**config.mk**
```make
export PLATFORM = asap7
export DESIGN_NAME = cacheline_adaptor
export DESIGN_NICKNAME = d
export VERILOG_FILES = /design/src/rtl/cacheline_adaptor_pkg.sv /design/src/rtl/cacheline_adaptor_line_shifter.sv /design/src/rtl/cacheline_adaptor.sv
export SDC_FILE = /design/constraint.sdc
export NUM_CORES = 1
export LEC_CHECK = 0
export BUFFER_PORTS_ARGS = -buffer_cell BUFx2_ASAP7_75t_R
export CAP_MARGIN = 20
export CORE_ASPECT_RATIO = 0.5
export CORE_MARGIN = 1
export CORE_UTILIZATION = 50
export CORNER = WC
export DETAILED_ROUTE_END_ITERATION = 16
export PLACE_DENSITY = 0.86
export SYNTH_ARGS = -nofsm -noshare
export SYNTH_HDL_FRONTEND = slang
export SYNTH_SLANG_ARGS = --single-unit
```
**constraint.sdc**
```tcl
# times in ps, capacitances in fF
create_clock -name clk -period 382 [get_ports clk]
set_input_delay 76.4 -clock clk [delete_from_list [all_inputs] [get_ports clk]]
set_output_delay 76.4 -clock clk [all_outputs]
set_load 5 [all_outputs]
```
**src/rtl/cacheline_adaptor_pkg.sv**
```systemverilog
// Shared constants, state encoding and address helper for the cacheline adaptor.
// A line is moved as BEATS fixed-width beats on the memory port.
package cacheline_adaptor_pkg;

    localparam int LINE_W  = 256;
    localparam int BURST_W = 64;
    localparam int ADDR_W  = 32;
    localparam int BEATS   = LINE_W / BURST_W;
    localparam int OFFSET  = $clog2(LINE_W / 8);
    localparam int CNT_W   = $clog2(BEATS);

    typedef enum logic [1:0] {
        IDLE,
        READ,
        WRITE,
        DONE
    } adaptor_state_t;

    // Clears the byte offset so memory always sees the start of the line.
    function automatic logic [ADDR_W-1:0] line_align(input logic [ADDR_W-1:0] addr);
        return {addr[ADDR_W-1:OFFSET], {OFFSET{1'b0}}};
    endfunction

endpackage

```
**src/rtl/cacheline_adaptor_line_shifter.sv**
```systemverilog
// Line-wide register with parallel load and a beat-wide shift-right/insert-at-top port.
// Serialises a loaded line low beat first, and assembles arriving beats so beat 0 ends up lowest.
module cacheline_adaptor_line_shifter
    import cacheline_adaptor_pkg::*;
(
    input  logic               clk,
    input  logic               rst,
    input  logic               load,
    input  logic [LINE_W-1:0]  load_data,
    input  logic               shift,
    input  logic [BURST_W-1:0] insert,
    output logic [LINE_W-1:0]  q
);

    always_ff @(posedge clk) begin
        if (rst) begin
            q <= '0;
        end else if (load) begin
            q <= load_data;
        end else if (shift) begin
            q <= {insert, q[LINE_W-1:BURST_W]};
        end
    end

endmodule

```
**src/rtl/cacheline_adaptor.sv**
```systemverilog
// Converts cacheline fills and evictions into fixed-length bursts on the memory port.
// Every output is a register; the FSM is a state register plus a next-value block.
module cacheline_adaptor
    import cacheline_adaptor_pkg::*;
(
    input  logic               clk,
    input  logic               rst,
    input  logic [LINE_W-1:0]  line_i,
    output logic [LINE_W-1:0]  line_o,
    input  logic [ADDR_W-1:0]  address_i,
    input  logic               read_i,
    input  logic               write_i,
    output logic               resp_o,
    input  logic [BURST_W-1:0] burst_i,
    output logic [BURST_W-1:0] burst_o,
    output logic [ADDR_W-1:0]  address_o,
    output logic               read_o,
    output logic               write_o,
    input  logic               resp_i
);

    adaptor_state_t    state, state_n;
    logic [CNT_W-1:0]  count, count_n;
    logic              read_n, write_n, resp_n;
    logic [ADDR_W-1:0] address_n;
    logic [LINE_W-1:0] line_n;
    logic [LINE_W-1:0] shift_q;
    logic              load, shift;
    logic              last_beat;

    assign last_beat = (count == CNT_W'(BEATS - 1));

    // One shared register serialises writebacks and assembles fills.
    cacheline_adaptor_line_shifter u_shifter (
        .clk       (clk),
        .rst       (rst),
        .load      (load),
        .load_data (line_i),
        .shift     (shift),
        .insert    (burst_i),
        .q         (shift_q)
    );

    assign burst_o = shift_q[BURST_W-1:0];

    always_ff @(posedge clk) begin
        if (rst) begin
            state     <= IDLE;
            count     <= '0;
            read_o    <= 1'b0;
            write_o   <= 1'b0;
            resp_o    <= 1'b0;
            address_o <= '0;
            line_o    <= '0;
        end else begin
            state     <= state_n;
            count     <= count_n;
            read_o    <= read_n;
            write_o   <= write_n;
            resp_o    <= resp_n;
            address_o <= address_n;
            line_o    <= line_n;
        end
    end

    // Writes take priority in IDLE so a dirty victim is evicted before the fill.
    always_comb begin
        state_n   = state;
        count_n   = count;
        read_n    = read_o;
        write_n   = write_o;
        resp_n    = 1'b0;
        address_n = address_o;
        line_n    = line_o;
        load      = 1'b0;
        shift     = 1'b0;

        unique case (state)
            IDLE: begin
                if (write_i) begin
                    load      = 1'b1;
                    address_n = line_align(address_i);
                    count_n   = '0;
                    write_n   = 1'b1;
                    state_n   = WRITE;
                end else if (read_i) begin
                    address_n = line_align(address_i);
                    count_n   = '0;
                    read_n    = 1'b1;
                    state_n   = READ;
                end
            end
            READ: begin
                if (resp_i) begin
                    shift   = 1'b1;
                    count_n = count + CNT_W'(1);
                    if (last_beat) begin
                        read_n  = 1'b0;
                        resp_n  = 1'b1;
                        line_n  = {burst_i, shift_q[LINE_W-1:BURST_W]};
                        state_n = DONE;
                    end
                end
            end
            WRITE: begin
                if (resp_i) begin
                    shift   = 1'b1;
                    count_n = count + CNT_W'(1);
                    if (last_beat) begin
                        write_n = 1'b0;
                        resp_n  = 1'b1;
                        state_n = DONE;
                    end
                end
            end
            DONE: begin
                state_n = IDLE;
            end
            default: begin
                state_n = IDLE;
            end
        endcase
    end

endmodule

```
# == Word level (Yosys, flattened, before mapping) ==
# Index checks and enable logic that the tools add are counted.
# classes
n_addsub,1
eq_ne,14
muxes,25
bitwise,2
n_reduce_logical,14
# op_table
cell,count
$mux W256,2
$mux W32,2
$mux W2,7
$ne A2 B2 Y1 const B,7
$mux W1,10
$reduce_bool A2 Y1,5
$reduce_and A3 Y1,3
$eq A2 B2 Y1 const B,3
$pmux W2 S3,1
$reduce_and A5 Y1,1
$ne A2 B1 Y1 const B,2
$pmux W1 S2,2
$pmux W2 S2,1
$reduce_and A4 Y1,1
$ne A3 B3 Y1 const B,1
$reduce_or A3 Y1,1
$add A2 B1 Y2 const B,1
$eq A2 B1 Y1 const B,1
$logic_not A2 Y1,1
$not A1 Y1,2
$reduce_and A2 Y1,1
$reduce_or A2 Y1,1
# totals
register_bits,551
inputBits,357
out_inout_bits,355

# == Depth between registers and ports, before layout ==
# Gate-level depths: netlist of run 1.
# logic_depth
depth_word,5
ltp_mapped,8

# == Modules after synthesis ==
# A second synthesis of run 1 with hierarchy kept.
# unflattened
hier_cells,3305
area_unflattened_um2,393.762
# by_module_without_submodules
mod,n_inst,cells_per_inst,area_per_inst_um2,seq_area_each_um2
cacheline_adaptor_line_shifter,1,1744,199.688,74.650
cacheline_adaptor,1,1561,194.074,84.564

# == Worst setup path before layout of run 1 ==
# OpenSTA, ideal clock, no wires.
# synth_path
path_kind,reg2reg
from,reg state[1]
to,reg line_o[133]
arrival_ps,398.2
t_required_ps,354.4
slack_ps,-43.7
path_stages_with_launch,9
n_path_buf,4
period_less_slack_ps,425.7
cell_sequence,DFFHQNx1 -> INVx1 -> OR5x1 -> BUFx6f -> BUFx12f -> BUFx4f -> NAND2x1 -> OA211x2 -> BUFx2
# synth_between
elab_chain_cells,2
# synth_lines
item,line,text
"start, declared",cacheline_adaptor.sv:22,"adaptor_state_t state, state_n;"
"start signal, assigned",cacheline_adaptor.sv:56,state <= state_n;
$eq A2 B1 Y1,cacheline_adaptor.sv:78,unique case (state)
$reduce_and A3 Y1 (no source line),n/a,
"end signal, assigned",cacheline_adaptor.sv:62,line_o <= line_n;
"end, declared",cacheline_adaptor.sv:9,"output logic [LINE_W-1:0] line_o,"
# No other way between the ends.
# A chain may end at the register's enable or synchronous reset.

# == Final worst setup path of run 1 ==
# layout_path
from,reg state[1]
to,reg line_o[94]
# Same word-level chain as after synthesis.

==> flow_summary.toml, run 1 <==
[global_route]
track_usage_pct = 15.0
grt_max_degree = 89
grt_first_pass_wirelength_mm = 17.6
grt_pass1_vias = 32006
overflow = 0

[timing]
fin_crit_ps = 437
hold_viol_final = 0
max_freq_mhz = 2290
slew_viol_final = 0
rsz0062_at_grt = "yes"
finClkSkew_ps = 19.8
fin_ws_ps = -55.3
period_share_pct = 114
worst_slew_pin_slew_ps = 265
slew_headroom_pct = 17.2
finalSetupViolations = 702

[setup_path]
required_ps = 500
cp.arrival_ps = 555
end_kind = "flip-flop"
path_buf_inv = 3
criticalPathCategory = "flip-flop to flip-flop"
rrSetupSlack_ps = -55
critical-path-top-delay-family = "buffers and inverters"
cpPeakStageDelay_ps = 101
r2r-end = "line_o[94]"
cp_max_fo = 27
reg2reg_from = "state[1]"
critical-path-slowest-cell = "DFFHQNx1"
crit_chain = "INVx2 -> OR5x2 -> BUFx10 -> BUFx12f -> NAND2x1 -> OA211x2"
crit_path_start_kind = "flip-flop"
reg2regPathDepth = 6

[clock_network]
cts_root_buf = "BUFx8"
cts_max_level = 1
cts_buffer_depth = 3
clk_latency_ps = 151
numCtsBuffers = 27
clock_sinks = 546
cts_tree = "built"
clk_pin_slew_ps = 31

[routing]
wl_per_cell_um = 2.86
final_antenna_net_count = 0
wl_mm = 12.5
num_vias = 34735
wl_m4_mm = 1.52
m3WireLength_mm = 6.50
wl_m2_mm = 3.09
drtIter0Drc = 1205
drtPass1Iterations = 5
remaining_drc_errors = 0
via_per_inst = 7.98

[logic_synthesis]
synth_area_per_cell_sq_um = 0.119
yosys.cell_types.count = 25
yosys.area.top_type = "DFFHQNx1"
syn_inst = 3355
synth_top_area_share_pct = 39.7
netlist_top_cells_count = "638 x BUFx2, 550 x INVx1, 546 x DFFHQNx1"
synth_area_leaders = "DFFHQNx1 40%, BUFx2 12%, OA211x2 10%"
syn-cell-area_sq_um = 401
yosysSeqAreaShare_pct = 39.7
synthFlopType = "DFFHQNx1"
yosys_warnings = 1
synthArstFlopShare_pct = 0
synth.most_common_cell = "BUFx2"
synth_seq_cells = 546

[pwr]
leakage_nw = 6600
power_density_nw_per_um2 = 6700
vdd_ir_drop_max_mv = 3.29

[hold_path]
hold_end = "u_shifter.q[251]"
min-delay-start = "line_i[251]"
hold_depth = 3
hold_class = "input pin to flip-flop"

[finish]
multi_input_area_sq_um = 163
ff_latch_area_sq_um = 159
fill_cells = 2989
drive_gt1_share_pct = 47.7
fin_nets = 4508
stdcell_area_sq_um = 483
syn_to_final_growth_pct = 20.5
diodes = 0
post-route-util_pct = 61.3

[placed_design]
io_buffers = 701
dp_hpwl_mm = 8.12
gp_congestion = 0.606
place_ws_ps = -50.7
placed_cell_area_sq_um = 419

[floorplanning]
start_util_pct = 50.9
num_io_pins = 712
dieWidth_um = 42.0
die-area_sq_um = 925
die_height_um = 22.0
core_sq_um = 788
core.rowCount = 73

[job]
drv_cap = 0

[run_status]
violations = "negative setup slack"
status = "finished with violations"
[routing by layer]
metal | track usage (%) | up-vias | share of wire [%]
M5 | 8.37 | 12 | 11
M4 | 2.71 | 1173 | 12
M1 | - | 12340 | -
M3 | 34.2 | 3863 | 52
M7 | 0.128 | - | 0.11
M2 | 27.4 | 17339 | 25
M6 | 0.00666 | 8 | 0.016
[power breakdown]
| group | internal, mW | switching (mW) |
|---|---|---|
| Combinational | 0.375 | 0.379 |
| Sequential | 1.44 | 0.0551 |
| Clock | 0.504 | 0.476 |
[cell type report]
cell class | instances | area share (%)
tap | 183 | 1.11
inverter | 550 | 4.99
multi-input combinational | 1550 | 33.8
clock buffer | 38 | 2.32
tie | 5 | 0.0453
timing repair buffer | 1471 | 24.6
sequential | 546 | 33.0
clock inverter | 8 | 0.169
[registers in the layout, indices dropped and copies added (netlist names)]
| signal | cells |
|---|---|
| address_o | 27 |
| count | 2 |
| line_o | 256 |
| read_o | 1 |
| resp_o | 1 |
| state | 2 |
| u_shifter.q | 256 |
| write_o | 1 |
[cell usage in the layout, fill, tap and decap left out, types with 2 or more instances in the layout]
cell	instances
AND2x2	2
AND2x4	2
AND3x1	5
AND4x1	2
AO21x1	193
AO221x1	64
AO32x1	190
AOI21x1	192
BUFx10	6
BUFx12f	30
BUFx16f	25
BUFx2	1346
BUFx24	5
BUFx3	23
BUFx4	2
BUFx4f	6
BUFx5	6
BUFx6f	53
BUFx8	7
DFFHQNx1	546
INVx1	548
INVx3	2
INVx5	4
NAND2x1	425
NAND2x2	20
NOR2x1	3
OA211x2	349
OA21x2	68
OAI21x1	2
OR2x2	27
OR3x1	3
TIELOx1	5
[how the worst max path moves through the flow]
stage | startpoint | end | slack (ps) | cells past startpoint
final | state[1] | line_o[94] | -55 | 6
after global routing | state[1] | line_o[200] | -57 | 6
after CTS | state[1] | line_o[225] | -37 | 6
after detailed placement | resp_i | line_o[154] | -51 | 7
after global placement | resp_i | line_o[144] | -49 | 7
after floorplan | state[1] | line_o[178] | -31 | 8
[through the flow]
step | hold WS [ps] | TNS, ps | power (mW) | cells
after floorplan | 80.1 | -13725 | 2.05 | 3359
after global placement | 95.3 | -14540 | 2.15 | 3673
after detailed placement | 95.5 | -15865 | 2.16 | 3673
after CTS | 0.0268 | -11952 | 3.18 | 4286
after global routing | -1.98 | -24309 | 3.29 | 4351
final | 3.73 | -17337 | 3.23 | 4351
[worst min-delay path, delay by kind of cell]
family / cells / cell delay [ps]
AOI/OAI and AO/OA: 1 / 46
buffers and inverters: 2 / 51
[timing repair]
| item | 4_1_cts | 5_1_grt |
|---|---|---|
| hold buffers | 557 | 57 |
| setup buffers | 5 | 0 |
| resized for setup | 64 | 41 |
| gates cloned | 5 | 8 |
| endpoints found under the hold margin | 348 | 57 |
| setup endpoints to repair | 747 | 877 |
| pin swaps | 29 | 24 |
[kinds of logic after synthesis]
logic type	after synthesis	synth area share, %
AND/OR/NAND/NOR	491	10.7
AO/OA/AOI/OAI	1058	29.6
other	1	0.0109
buffers and inverters	1258	19.8
flip-flops	546	39.7
XOR/XNOR	1	0.0400
Note: power is estimated with default switching activity, not from simulation.
==> run 2: changes to the inputs <==
- ABC_AREA: not set -> 1
- CORE_UTILIZATION: 50 -> 51
- PLACE_DENSITY: 0.86 -> 0.87
- SLEW_MARGIN: not set -> 20
==> run 2 against run 1 <==
  * The flow still finishes with violations (negative setup slack)
  * Clock power hardly changed
  * Non-clock buffer count down 55
  * Die area is 5.3% higher
  * Largest power group is now combinational logic
  * Sequential share of layout area is 4.2 points lower
  * Final area rose by 14%
  * Critical path type unchanged
==> flow_summary.toml, run 2 <==
[hold_path]
hold_class = "input pin to flip-flop"
min-delay-start = "burst_i[19]"

[floorplanning]
start_util_pct = 51.9
core.rowCount = 75
die_height_um = 22.6
core_sq_um = 832
dieWidth_um = 43.2
num_io_pins = 712
die-area_sq_um = 974

[routing]
wl_m4_mm = 2.05
remaining_drc_errors = 0
drtPass1Iterations = 5
m3WireLength_mm = 7.24
wl_per_cell_um = 3.04
via_per_inst = 8.25
drtIter0Drc = 907
num_vias = 40939
wl_mm = 15.1
final_antenna_net_count = 0
wl_m2_mm = 4.25

[logic_synthesis]
netlist_top_cells_count = "767 x AOI21x1, 618 x INVx1, 546 x DFFHQNx1"
synth-simple-area-share_pct = 22.1
yosys_warnings = 1
syn-cell-area_sq_um = 432
synthFlopType = "DFFHQNx1"
synth_seq_cells = 546
synth.most_common_cell = "AOI21x1"
synth_top_area_share_pct = 36.9
synth_area_leaders = "DFFHQNx1 37%, AOI21x1 21%, BUFx2 6.4%"
synth_xor_area_share_pct = 0.111
syn_inst = 3716
yosys.area.top_type = "DFFHQNx1"
yosysSeqAreaShare_pct = 36.9
synth_comb_area_leader = "compound AO/OA/AOI/OAI gates"
synth_adder_area_share_pct = 0
synth_compound_area_share_pct = 27.6
synth_area_per_cell_sq_um = 0.116
yosys.cell_types.count = 21
synthArstFlopShare_pct = 0

[setup_path]
criticalPathCategory = "flip-flop to flip-flop"
critical_path.startpoint = "state[1]"
crit_chain = "BUFx6f -> XOR2x2 -> AOI21x1 -> BUFx6f -> BUFx4f -> BUFx4f -> NAND2x1 -> AOI21x1"
cp_max_fo = 6
crit_path_start_kind = "flip-flop"
critical-path-top-delay-family = "buffers and inverters"
cp.arrival_ps = 567
critical-path-slowest-cell = "DFFHQNx3"
required_ps = 508
path_buf_inv = 4
reg2reg_from = "state[1]"
cpPeakStageDelay_ps = 125
end_kind = "flip-flop"

[run_status]
violations = "negative setup slack"
status = "finished with violations"

[global_route]
track_usage_pct = 16.5
overflow = 0
grt_first_pass_wirelength_mm = 20.3
grt_max_degree = 83
grt_pass1_vias = 36453

[pwr]
vdd_ir_drop_max_mv = 5.17
leakage_nw = 7570
power_density_nw_per_um2 = 9830

[timing]
worst_slew_pin_slew_ps = 252
period_share_pct = 115
slew_headroom_pct = 21.4
slew_viol_final = 0
hold_viol_final = 0
max_freq_mhz = 2270
finalSetupViolations = 752
fin_ws_ps = -58.8
finClkSkew_ps = 21.2
fin_crit_ps = 441
rsz0062_at_grt = "yes"

[finish]
fin_nets = 5111
top_regs = "line_o (256), u_shifter.q (256), address_o (27)"
diodes = 0
syn_to_final_growth_pct = 28.0
stdcell_count = 4964
final_common_cell = "BUFx2"
final_cell_mix = "1178 x BUFx2, 767 x AOI21x1, 613 x INVx1, 544 x DFFHQNx1, 262 x NOR2x1"
drive_gt1_share_pct = 33.3

[placed_design]
gp_congestion = 0.636
place_ws_ps = -45.2
place_inst = 4401
dp_hpwl_mm = 9.46
io_buffers = 701

[clock_network]
clk_pin_slew_ps = 30
clk_latency_ps = 157
cts_tree = "built"
cts_max_level = 1
clock_sinks = 546
cts_root_buf = "BUFx8"
cts_buffer_depth = 3
numCtsBuffers = 28

[job]
drv_cap = 0
-- run 2: cell count changes after synthesis, moves of 190 or more --
cell,before,now
AND4x1,2,252
AO32x1,190,0
AOI21x1,192,767
BUFx2,638,381
NOR2x1,3,263
OA211x2,349,0
OR3x1,3,256
-- run 2: final cells by class --
| cell class | instances | area [sq um] |
|---|---|---|
| clock buffers | 39 | 10.8 |
| repair buffers | 1416 | 129 |
| multi-input cells | 2136 | 218 |
| fillers | 2950 | 279 |
| well taps | 188 | 5.48 |
| tie cells | 5 | 0.219 |
| inverters | 618 | 27.3 |
| repair inverters | 3 | 0.583 |
| flip-flops and latches | 546 | 159 |
| clock inverters | 13 | 2.57 |
-- run 2: final timing paths --
check | to | cells past startpoint | slack (ps)
setup / recovery | u_shifter.q[190] | 8 | -59
setup reg to reg | u_shifter.q[190] | 8 | -59
hold / removal | line_o[211] | 5 | 4
hold reg to reg | line_o[181] | 2 | 89
-- run 2: tightest hold or removal path: stages --
cell and delay, ps:
BUFx2 23, BUFx2 27, INVx1 16, OR3x1 28, AOI21x1 13
-- run 2: power by group --
part           switching (mW)  leakage, nW  internal (mW)
Combinational            1.52         5880           1.07
Sequential              0.178         1430           1.66
Clock                   0.510          260          0.493
-- run 2: kinds of logic after synthesis --
group | after synthesis
xor+xnor | 3
other cells | 1
simple gates | 1042
buf+inv | 1033
flops | 546
compound gates | 1091
-- run 2: timing repair --
item,4_1_cts,5_1_grt
hold endpoints to repair,349,2
pin swaps,77,49
hold buffers,428,2
setup buffers,6,20
cloned,25,28
gates resized for setup,186,148
endpoints found under the setup margin,776,888
-- run 2: through the flow --
| stage | total power, mW | TNS, ps | hold slack (ps) | util, % | instance area (sq um) |
|---|---|---|---|---|---|
| floorplan | 3.45 | -1337 | 87.9 | - | 434 |
| global placement | 3.78 | -7610 | 96.9 | 57.9 | 482 |
| detailed placement | 3.81 | -10805 | 97.6 | 57.9 | 482 |
| CTS | 5.09 | -15634 | 0.0279 | 64.8 | 539 |
| global route | 5.52 | -27476 | 0.292 | 66.4 | 553 |
| finish | 5.43 | -19651 | 4.20 | 66.4 | 553 |
-- run 2: per-layer routing --
layer	up-vias	part of all wire (%)	track usage [%]
M2	20640	28	33.7
M6	10	0.053	0
M1	14062	-	-
M7	-	0.15	0
M4	1337	14	4.03
M3	4870	48	34.4
M5	20	10	8.62
